===== src/rtl/gray_counter.sv =====
// Up/down binary counter that also presents its count in Gray code, and can be loaded from a Gray value.
// Define GRAY_CNT_SAT_EN to make the counter stop at its end values instead of wrapping.
module gray_counter #(
    parameter int              WIDTH   = 4,
    parameter logic [WIDTH-1:0] RST_VAL = {WIDTH{1'b0}}
) (
    input  logic             clk,
    input  logic             rst,
    input  logic             en,
    input  logic             up_dn,
    input  logic             load,
    input  logic [WIDTH-1:0] load_gray,
    output logic [WIDTH-1:0] bin_out,
    output logic [WIDTH-1:0] gray_out,
    output logic             tc,
    output logic             wrap
);

    localparam logic [WIDTH-1:0] ZERO_VAL = {WIDTH{1'b0}};
    localparam logic [WIDTH-1:0] ONE_VAL  = {{(WIDTH-1){1'b0}}, 1'b1};
    localparam logic [WIDTH-1:0] MAX_VAL  = {WIDTH{1'b1}};

    function automatic logic [WIDTH-1:0] bin_to_gray(input logic [WIDTH-1:0] b);
        return b ^ (b >> 1);
    endfunction

    // Each binary bit is the XOR of all Gray bits at or above its position.
    function automatic logic [WIDTH-1:0] gray_to_bin(input logic [WIDTH-1:0] g);
        logic [WIDTH-1:0] b;
        b = g;
        for (int i = WIDTH - 2; i >= 0; i--) begin
            b[i] = b[i+1] ^ g[i];
        end
        return b;
    endfunction

    logic [WIDTH-1:0] bin_r;
    logic [WIDTH-1:0] gray_r;
    logic             wrap_r;
    logic             tc_s;
    logic [WIDTH-1:0] step_s;
    logic [WIDTH-1:0] bin_next_s;
    logic [WIDTH-1:0] gray_next_s;
    logic             wrap_next_s;

    // Terminal count: the next step in the requested direction would wrap.
    always_comb begin
        tc_s = 1'b0;
        if (up_dn) begin
            tc_s = (bin_r == MAX_VAL);
        end else begin
            tc_s = (bin_r == ZERO_VAL);
        end
    end

    // Value reached by one count step; saturating builds stay put at the end values.
    always_comb begin
        step_s = bin_r;
`ifdef GRAY_CNT_SAT_EN
        if (tc_s) begin
            step_s = bin_r;
        end else if (up_dn) begin
            step_s = bin_r + ONE_VAL;
        end else begin
            step_s = bin_r - ONE_VAL;
        end
`else
        if (up_dn) begin
            step_s = bin_r + ONE_VAL;
        end else begin
            step_s = bin_r - ONE_VAL;
        end
`endif
    end

    // Next-state selection with priority load > en > hold.
    always_comb begin
        bin_next_s  = bin_r;
        gray_next_s = gray_r;
        wrap_next_s = 1'b0;
        case ({load, en})
            2'b10, 2'b11: begin
                bin_next_s  = gray_to_bin(load_gray);
                gray_next_s = load_gray;
                wrap_next_s = 1'b0;
            end
            2'b01: begin
                bin_next_s  = step_s;
                gray_next_s = bin_to_gray(step_s);
                wrap_next_s = tc_s;
            end
            2'b00: begin
                bin_next_s  = bin_r;
                gray_next_s = gray_r;
                wrap_next_s = 1'b0;
            end
            default: begin
                bin_next_s  = bin_r;
                gray_next_s = gray_r;
                wrap_next_s = 1'b0;
            end
        endcase
    end

    // State registers with synchronous reset.
    always_ff @(posedge clk) begin
        if (rst) begin
            bin_r  <= RST_VAL;
            gray_r <= bin_to_gray(RST_VAL);
            wrap_r <= 1'b0;
        end else begin
            bin_r  <= bin_next_s;
            gray_r <= gray_next_s;
            wrap_r <= wrap_next_s;
        end
    end

    assign bin_out  = bin_r;
    assign gray_out = gray_r;
    assign wrap     = wrap_r;
    assign tc       = tc_s;

endmodule

===== config.mk =====
export PLATFORM = ihp-sg13g2
export DESIGN_NAME = gray_counter
export DESIGN_NICKNAME = d
export VERILOG_FILES = /design/src/rtl/gray_counter.sv
export SDC_FILE = /design/constraint.sdc
export NUM_CORES = 1
export LEC_CHECK = 0
export BUFFER_PORTS_ARGS = -buffer_cell sg13g2_buf_4
export CAP_MARGIN = 20
export CORE_AREA = 18 18 81 84
export CTS_CLUSTER_SIZE = 8
export DETAILED_ROUTE_END_ITERATION = 8
export DIE_AREA = 0 0 99 102
export MAX_ROUTING_LAYER = Metal4
export PLACE_DENSITY = 0.57
export SLEW_MARGIN = 20
export SYNTH_ARGS = -nofsm -noshare
export SYNTH_HDL_FRONTEND = slang
export SYNTH_SLANG_ARGS = --single-unit

===== constraint.sdc =====
create_clock -name clk -period 1.1 [get_ports clk]
set_input_delay 0.11 -clock clk [delete_from_list [all_inputs] [get_ports clk]]
set_output_delay 0.11 -clock clk [all_outputs]
set_load 0.01 [all_outputs]

==> results of run 1 <==
registers in the layout, summed over array words and instances, names as in the netlist:
register,count
bin_out,4
gray_out,3
wrap,1
final cells by class:
cell class / instances / area share (%)
Clock buffer: 3 / 1.96
Sequential cell: 8 / 28.4
Timing Repair Buffer: 24 / 22.1
Inverter: 3 / 1.18
Tie cell: 8 / 4.19
Multi-Input combinational cell: 52 / 42.1
critical path, cell delays in order, from the launching register on:
cell and delay (ps):
dfrbpq_2 220, buf_2 110, nor4_2 160, mux2_2 150, buf_4 90
report_power, final:
| group | internal, uW | switching (uW) |
|---|---|---|
| combinational | 95.7 | 80.1 |
| clock | 53.9 | 63.3 |
| sequential | 422 | 19.4 |
worst min path at each step:
stage	start	to	slack, ps
after CTS	rst	gray_out[0]	110
final	rst	gray_out[0]	110
after global routing	rst	gray_out[0]	100
after detailed placement	rst	gray_out[2]	280
after floorplan	rst	gray_out[0]	160
after global placement	rst	gray_out[0]	270
metrics by stage:
step	std cells	setup slack [ps]	utilization, %	total power (uW)
after detailed placement	95	172	33.8	623
after global placement	95	194	33.8	622
after floorplan	77	241	-	567
after global routing	98	37.9	34.6	778
final	98	103	34.6	735
after CTS	98	60.1	34.5	743
cell usage in the layout (no fill, tap or decap), drive strengths merged:
cell	instances
nand2	6
a22oi	1
and3	2
nand3	3
nor2	4
or3	2
or2	1
a221oi	1
dfrbpq	8
buf	27
a21o	3
mux2	2
tiehi	8
a21oi	7
nor3	1
xor2	5
o21ai	6
nand2b	1
and4	1
xnor2	4
inv	3
nor4	2
cells by family (layout without fill, tap and decap cells):
group	count (synthesis)	after routing	synth area share, %
AO/OA/AOI/OAI	18	18	16.5
XOR/XNOR	9	9	11.6
buffers and inverters	9	30	13.0
flip-flops	8	8	34.7
multiplexers	2	2	3.37
other	1	8	0.642
AND/OR/NAND/NOR	23	23	20.2
metal layers:
metal / global-route usage (%) / vias to the layer above
Metal3: 5.09 / 10
Metal2: 8.04 / 239
Metal5: - / -
Metal4: 0 / 0
Metal1: - / 300
==> key figures, run 1 <==
Run status
  – Status: finished, final reports clean

Critical path
  – Critical path destination: tc
  – Crit path max fanout: 7
  – Worst setup path class: register to primary output
  – CP Launch Type: register
  – Worst r2r dst: bin_out[3]
  – Arrival time at the worst endpoint: approximately 890 ps
  – Nature of the critical path endpoint: primary output
  – Worst EP required: 990 ps
  – FF-to-FF Start: bin_out[1]
  – Reg2reg path depth: 5
  – Crit path from: bin_out[1]
  – FF-to-FF setup slack: approximately 190 ps

Min path
  – Hold Path Depth: 2
  – Worst Hold Class: primary input to register

Final layout
  – Final net count: 109
  – Area delta synth->final: 22.6%
  – FILL cells: 274
  – Sequential cell area: between 300 and 400 sq um
  – Share of layout cells above drive strength 1: ~29%
  – # diodes: 0
  – Final Cell Area: approximately 0.0014 sq mm
  – Multi-input logic area: between 500 and 600 sq um

Yosys
  – Synth Warn #: 1
  – Top cells by area, synth: dfrbpq_1, xor2_1, buf_8
  – Mean Syn Cell Area: around 16 sq um
  – Most frequent cell after synthesis: dfrbpq_1
  – Number of synthesized register bits: 8
  – Synthesized netlist cell count: 70
  – Post-Syn Area: 0.00113 sq mm
  – Top cells by count, synth: dfrbpq_1, a21oi_1, nand2_1, o21ai_1, xor2_1
  – Synth area leader: dfrbpq_1
  – Post-synth top area share: a little over a third
  – Top_reg_cell synth: dfrbpq_1
  – Register area share after synthesis: a little over a third
  – Post-synth cell types: 28

Route
  – Top layer in use: Metal4
  – Per-cell routed wire length: 22.1 um
  – Metal2 WL: 1190 um
  – 1st-iter DRT viols: 51
  – DRT Pass-1 Iters: 2
  – WL final: approximately 2200 um
  – Routed via count: between 500 and 600
  – Remaining DRCs: 0
  – Metal3 WL: ~940 um
  – Vias/cell: roughly 5.6
  – Final ANT Viol Nets: 0
  – Metal4 wire length: approximately 32 um

Floorplanning
  – Tap cell count: 0
  – Die ar.: 0.0101 sq mm
  – Starting Density: about 28%
  – Core area: about 0.0040 sq mm
  – Row cnt: 17
  – Die height: just over 100 um
  – Ports: 19
  – DIE WIDTH: slightly below 100 um

Clock network
  – Worst-path clk slew: 50 ps
  – CTS tree: done
  – Post-CTS Setup Inserts: 0
  – Post-CTS sizing: 0
  – Clk Latency, worst-skew pair: around 150 ps
  – TritonCTS Buffers: 3
  – Clock root buffer: buf_2
  – Hold-fix buffers, CTS: 0
  – Max Buffers Root-to-Sink: 2
  – Clock sink count: 8
  – H-tree Lvls: 1

Timing
  – Max-Slew Margin vs Limit: between 90% and 100%
  – Max-fanout violation count: 0
  – Worst slew pin tran: approximately 150 ps
  – RSZ-0062 raised after global routing: no
  – Hold WS: 108 ps
  – Final setup fails: 0
  – Fmax: 1000 MHz
  – Max-slew violations: 0
  – Setup Skew: 0.373 ps
  – TNS Setup: 0 ps
  – Min cycle time layout: between 900 and 1000 ps
  – Ratio of final minimum period to clock period: 90.7%
  – Final Hold Vio Count: 0

Global routing
  – GRT Residual Overflow: 0
  – First-pass GRT wire length: 3470 um
  – GRT Total Usage: 4.43%
  – Initial antenna violation count: 0
  – Vias in the first global route: around 570
  – Largest net degree at the start of global routing: 9

Place
  – Placement Cell Area: between 0.001 and 0.0015 sq mm
  – Number of port buffers: 18
  – Routability cong.: slightly above 0.6
  – Final HPWL DP: ~1800 um

Pwr
  – Pwr dens: 530 mW/mm^2
  – Leak Pwr: approximately 0.17 uW
  – Peak VDD IR: between 2000 and 3000 uV

Run
  – Max cap viols: 0
Power figures use the tool's default switching activity.
==> run 2, diff against run 1 <==
==> constraint.sdc (replaced) <==
create_clock -name clk -period 1.1 [get_ports clk]
set_input_delay 0.22 -clock clk [delete_from_list [all_inputs] [get_ports clk]]
set_output_delay 0.22 -clock clk [all_outputs]
set_load 0.01 [all_outputs]
==> key figures, run 2 (synthesis results as in run 1) <==
Timing
  – TNS Setup: 0 ps (unchanged)
  – Worst slew pin tran: 137 ps (was 153 ps)
  – Ratio of final minimum period to clock period: 92.5% (was 90.7%)
  – Max-Slew Margin vs Limit: 94.5% (was 93.9%)
  – Setup Skew: 0.194 ps (was 0.373 ps)
  – Hold WS: 219 ps (was 108 ps)
  – Max-fanout violation count: 0 (unchanged)
  – Final setup fails: 0 (unchanged)
  – RSZ-0062 raised after global routing: no (unchanged)
  – Fmax: 983 MHz (was 1000 MHz)
  – Final Hold Vio Count: 0 (unchanged)
  – Max-slew violations: 0 (unchanged)
  – Setup ws final: 82.4 ps (was 103 ps)
  – Min cycle time layout: 1020 ps (was 997 ps)

Place
  – Placement Cell Area: 0.00136 sq mm (about the same)
  – Routability cong.: 0.616 (was 0.612)
  – Number of port buffers: 18 (unchanged)
  – Final HPWL DP: 1740 um (was 1810 um)
  – Worst slack at placement: 140 ps (was 172 ps)

Pwr
  – Peak VDD IR: 3950 uV (was 2630 uV)
  – Pwr dens: 527 mW/mm^2 (was 530 mW/mm^2)
  – Leak Pwr: 0.168 uW (was 0.170 uW)

Critical path
  – Crit path max fanout: 8 (was 7)
  – Arrival time at the worst endpoint: 800 ps (was 890 ps)
  – CP Launch Type: register (unchanged)
  – Worst setup path class: register to primary output (unchanged)
  – Nature of the critical path endpoint: primary output (unchanged)
  – Worst EP required: 880 ps (was 990 ps)

Floorplanning
  – Starting Density: 28.2% (unchanged)
  – Row cnt: 17 (unchanged)
  – Die height: 102 um (unchanged)
  – DIE WIDTH: 99 um (unchanged)
  – Ports: 19 (unchanged)
  – Core area: 0.00401 sq mm (unchanged)
  – Tap cell count: 0 (unchanged)
  – Die ar.: 0.0101 sq mm (unchanged)

Global routing
  – Initial antenna violation count: 0 (unchanged)
  – GRT Residual Overflow: 0 (unchanged)
  – First-pass GRT wire length: 3460 um (was 3470 um)
  – Largest net degree at the start of global routing: 9 (unchanged)
  – GRT Total Usage: 4.42% (was 4.43%)
  – Vias in the first global route: 560 (was 568)

Route
  – Per-cell routed wire length: 21.1 um (was 22.1 um)
  – Vias/cell: 5.28 (was 5.60)
  – Final ANT Viol Nets: 0 (unchanged)
  – WL final: 2070 um (was 2160 um)
  – Routed via count: 517 (was 549)
  – 1st-iter DRT viols: 17 (was 51)
  – DRT Pass-1 Iters: 4 (was 2)
  – Remaining DRCs: 0 (unchanged)

Final layout
  – Finished Core Util: 34.6% (about the same)
  – Area delta synth->final: 22.8% (was 22.6%)
  – Multi-input logic area: 584 sq um (unchanged)
  – Share of layout cells above drive strength 1: 29.6% (was 28.6%)
  – Commonest cells after routing, fill and taps aside: buf_4, tiehi (was buf_4, tiehi, dfrbpq_1)
  – # diodes: 0 (unchanged)
  – Sequential cell area: 397 sq um (was 394 sq um)
  – Final net count: 109 (unchanged)
  – Most common cell after layout, fill and taps aside: buf_4 (unchanged)
  – FILL cells: 283 (was 274)
  – Final Cell Area: 0.00139 sq mm (about the same)
  – Largest register FFs: 4 (unchanged)

Clock network
  – Hold-fix buffers, CTS: 0 (unchanged)
  – Clock sink count: 8 (unchanged)
  – Clock root buffer: buf_2 (unchanged)
  – Clk Latency, worst-skew pair: 150 ps (about the same)
  – H-tree Lvls: 1 (unchanged)
  – TritonCTS Buffers: 3 (unchanged)
  – CTS tree: done (unchanged)
  – Max Buffers Root-to-Sink: 2 (unchanged)
  – Worst-path clk slew: 50 ps (about the same)

Min path
  – Worst Hold Class: primary input to register (unchanged)

Run
  – Max cap viols: 0 (unchanged)

Run status
  – Status: finished, final reports clean (unchanged)
-- run 2: worst paths after layout --
check | from | to | slack (ps) | depth (start not counted)
max reg2reg | bin_out[1] | gray_out[2] | 190 | 4
min reg2reg | gray_out[2] | gray_out[2] | 380 | 2
min | rst | gray_out[0] | 220 | 2
max | bin_out[1] | tc | 80 | 3
-- run 2: per-layer routing --
metal / global-route usage [%] / up-vias / routed length (um)
Metal1: - / 295 / -
Metal2: 7.95 / 220 / 1110
Metal3: 5.13 / 2 / 943
Metal4: 0 / 0 / 10
Metal5: - / - / 0
-- run 2: critical path: stages (launching register included) --
cell and delay [ps]:
dfrbpq_2 230, nor4_2 170, mux2_2 160, buf_4 90
-- run 2: stage by stage --
| step | power, uW | instances |
|---|---|---|
| global placement | 620 | 95 |
| global route | 773 | 98 |
| finish | 731 | 98 |
| CTS | 735 | 98 |
| detailed placement | 620 | 95 |
| floorplan | 567 | 77 |
-- run 2: area by class of cell --
class | count | area share [%]
clock buffers | 3 | 1.96
flip-flops and latches | 8 | 28.6
multi-input cells | 52 | 42.1
tie cells | 8 | 4.18
inverters | 3 | 1.18
repair buffers | 24 | 22.0
-- run 2: what timing repair did --
action | in CTS | in global routing
setup buffers | 0 | 0
setup endpoints to repair | 0 | 1
resized for setup | 0 | 3
hold endpoints to repair | 0 | 0
-- run 2: where the power goes --
part | total (uW) | internal [uW] | switching (uW)
Sequential | 444 | 424 | 19.8
Clock | 114 | 53.9 | 59.7
Combinational | 174 | 94.8 | 78.7
Total | 731 | 573 | 158
==> run 3, diff against run 2 <==
==> constraint.sdc (replaced) <==
create_clock -name clk -period 1 [get_ports clk]
set_input_delay 0.2 -clock clk [delete_from_list [all_inputs] [get_ports clk]]
set_output_delay 0.2 -clock clk [all_outputs]
set_load 0.01 [all_outputs]
==> key figures, run 3 (synthesis results as in run 1) <==
Timing
  – Max-slew violations: 0 (unchanged)
  – Setup Skew: 2.15 ps (was 0.194 ps)
  – Final Hold Vio Count: 0 (unchanged)
  – Max-fanout violation count: 0 (unchanged)
  – Hold WS: 192 ps (was 219 ps)
  – Min cycle time layout: 956 ps
  – RSZ-0062 raised after global routing: no (unchanged)
  – Final setup fails: 0 (unchanged)
  – Worst slew pin tran: 141 ps (was 137 ps)
  – Ratio of final minimum period to clock period: between 90 and 100%
  – Max-Slew Margin vs Limit: 94.4% (was 94.5%)
  – Fmax: approximately 1000 MHz
  – TNS Setup: 0 ps (unchanged)

Critical path
  – Worst setup path class: register to primary output (unchanged)
  – Worst EP required: 800 ps (was 880 ps)
  – Crit path max fanout: 6 (was 8)
  – CP peak stage delay: 230 ps (about the same)
  – Arrival time at the worst endpoint: 760 ps (was 800 ps)
  – CP Launch Type: register (unchanged)
  – Reg2reg path depth: 6 (was 4)
  – CP Cell Sequence: and4_1 -> mux2_2 -> buf_8 (was nor4_2 -> mux2_2 -> buf_4)
  – Slowest cell on crit path: dfrbpq_2 (unchanged)
  – Nature of the critical path endpoint: primary output (unchanged)

Route
  – Per-cell routed wire length: 20.6 um (was 21.1 um)
  – Routed via count: 569 (was 517)
  – Vias/cell: 5.32 (was 5.28)
  – WL final: 2210 um (was 2070 um)
  – DRT Pass-1 Iters: 4 (unchanged)
  – Remaining DRCs: 0 (unchanged)
  – 1st-iter DRT viols: 28 (was 17)
  – Final ANT Viol Nets: 0 (unchanged)

Global routing
  – First-pass GRT wire length: 3490 um (was 3460 um)
  – Initial antenna violation count: 0 (unchanged)
  – GRT Residual Overflow: 0 (unchanged)
  – GRT Total Usage: 4.39% (was 4.42%)
  – Vias in the first global route: 589 (was 560)
  – Largest net degree at the start of global routing: 8 (was 9)

Pwr
  – Leak Pwr: 0.166 uW (was 0.168 uW)
  – Sequential share of power: 58.0% (was 60.7%)
  – Net Sw Frac: 22.6% (was 21.6%)
  – Pwr dens: 569 mW/mm^2 (was 527 mW/mm^2)
  – Clock power frac: 16.0% (was 15.6%)
  – Switch Pwr: 188 uW (was 158 uW)
  – Share of power burned in combinational logic: 26.0% (was 23.7%)
  – P_int: 646 uW (was 573 uW)
  – Peak VDD IR: 3360 uV (was 3950 uV)

Final layout
  – # diodes: 0 (unchanged)
  – Most common cell after layout, fill and taps aside: buf_4 (unchanged)
  – Final net count: 118 (was 109)
  – Finished Core Util: 36.6% (was 34.6%)
  – Area delta synth->final: 29.7% (was 22.8%)
  – Commonest cells after routing, fill and taps aside: buf_4, buf_1, tiehi (was buf_4, tiehi)
  – Share of layout cells above drive strength 1: 29.0% (was 29.6%)
  – Multi-input logic area: 584 sq um (unchanged)
  – Sequential cell area: 397 sq um (unchanged)
  – Non-filler cells, final: 107 (was 98)
  – FILL cells: 269 (was 283)
  – Largest register FFs: 4 (unchanged)

Clock network
  – Max Buffers Root-to-Sink: 2 (unchanged)
  – TritonCTS Buffers: 3 (unchanged)
  – H-tree Lvls: 1 (unchanged)
  – CTS tree: done (unchanged)
  – Clock root buffer: buf_2 (unchanged)
  – Hold-fix buffers, CTS: 0 (unchanged)
  – Clock sink count: 8 (unchanged)
  – Clk Latency, worst-skew pair: 150 ps (about the same)
  – Worst-path clk slew: 50 ps (about the same)

Floorplanning
  – Starting Density: 28.2% (unchanged)
  – Tap cell count: 0 (unchanged)
  – Ports: 19 (unchanged)
  – Die height: 102 um (unchanged)
  – Row cnt: 17 (unchanged)
  – DIE WIDTH: 99 um (unchanged)
  – Die ar.: 0.0101 sq mm (unchanged)
  – Core area: 0.00401 sq mm (unchanged)

Min path
  – Worst Hold Class: primary input to register (unchanged)
  – Hold Path Depth: 2 (unchanged)

Place
  – Number of port buffers: 18 (unchanged)
  – Final HPWL DP: 1760 um (was 1740 um)
  – Placed insts: 95 (unchanged)
  – Routability cong.: 0.615 (was 0.616)

Run status
  – Status: finished, final reports clean (unchanged)

Run
  – Max cap viols: 0 (unchanged)
[run 3: critical path, delay by kind of cell (launching register included)]
family / cells / cell delay (ps)
flip-flops: 1 / 230
AND/OR/NAND/NOR: 1 / 180
multiplexers: 1 / 120
buffers and inverters: 1 / 80
[run 3: metrics by stage]
stage	worst slack (ps)	power (uW)	cell area, sq um
2_1_floorplan	141	624	1180
3_3_place_gp	69.3	681	1360
3_5_place_dp	56.3	683	1360
4_1_cts	10.2	821	1400
5_1_grt	2.80	875	1470
6_report	44.2	834	1470
[run 3: final timing paths]
check         startpoint     endpoint  slack, ps
max           bin_out[0]           tc         40
min                  rst  gray_out[0]        190
max reg2reg   bin_out[1]   bin_out[2]         60
min reg2reg  gray_out[2]  gray_out[2]        390
[run 3: power groups by stage]
stage	combinational (uW)	sequential (uW)	clock [uW]
final	217	484	134
after global routing	240	485	150
after CTS	196	487	139
after detailed placement	193	490	0
after global placement	193	489	0
after floorplan	136	488	0
[run 3: routing by layer]
| metal | share of wire (%) | up-vias | routed length [um] | GRT usage, % |
|---|---|---|---|---|
| Metal3 | 45 | 4 | 983 | 5.28 |
| Metal4 | 0.50 | 0 | 11 | 0.141 |
| Metal1 | - | 315 | - | - |
| Metal2 | 55 | 250 | 1210 | 7.52 |
| Metal5 | 0 | - | 0 | - |
[run 3: timing repair]
action,CTS,global route
pin swaps,1,2
setup buffers,1,8
gates resized for setup,3,1
endpoints found under the setup margin,1,1
gates cloned,0,0
[run 3: layout make-up]
type,count,share of cell area (%)
Multi-Input combinational cell,52,39.9
Clock buffer,3,1.86
Inverter,3,1.11
Sequential cell,8,27.1
Timing Repair Buffer,33,26.1
Tie cell,8,3.96
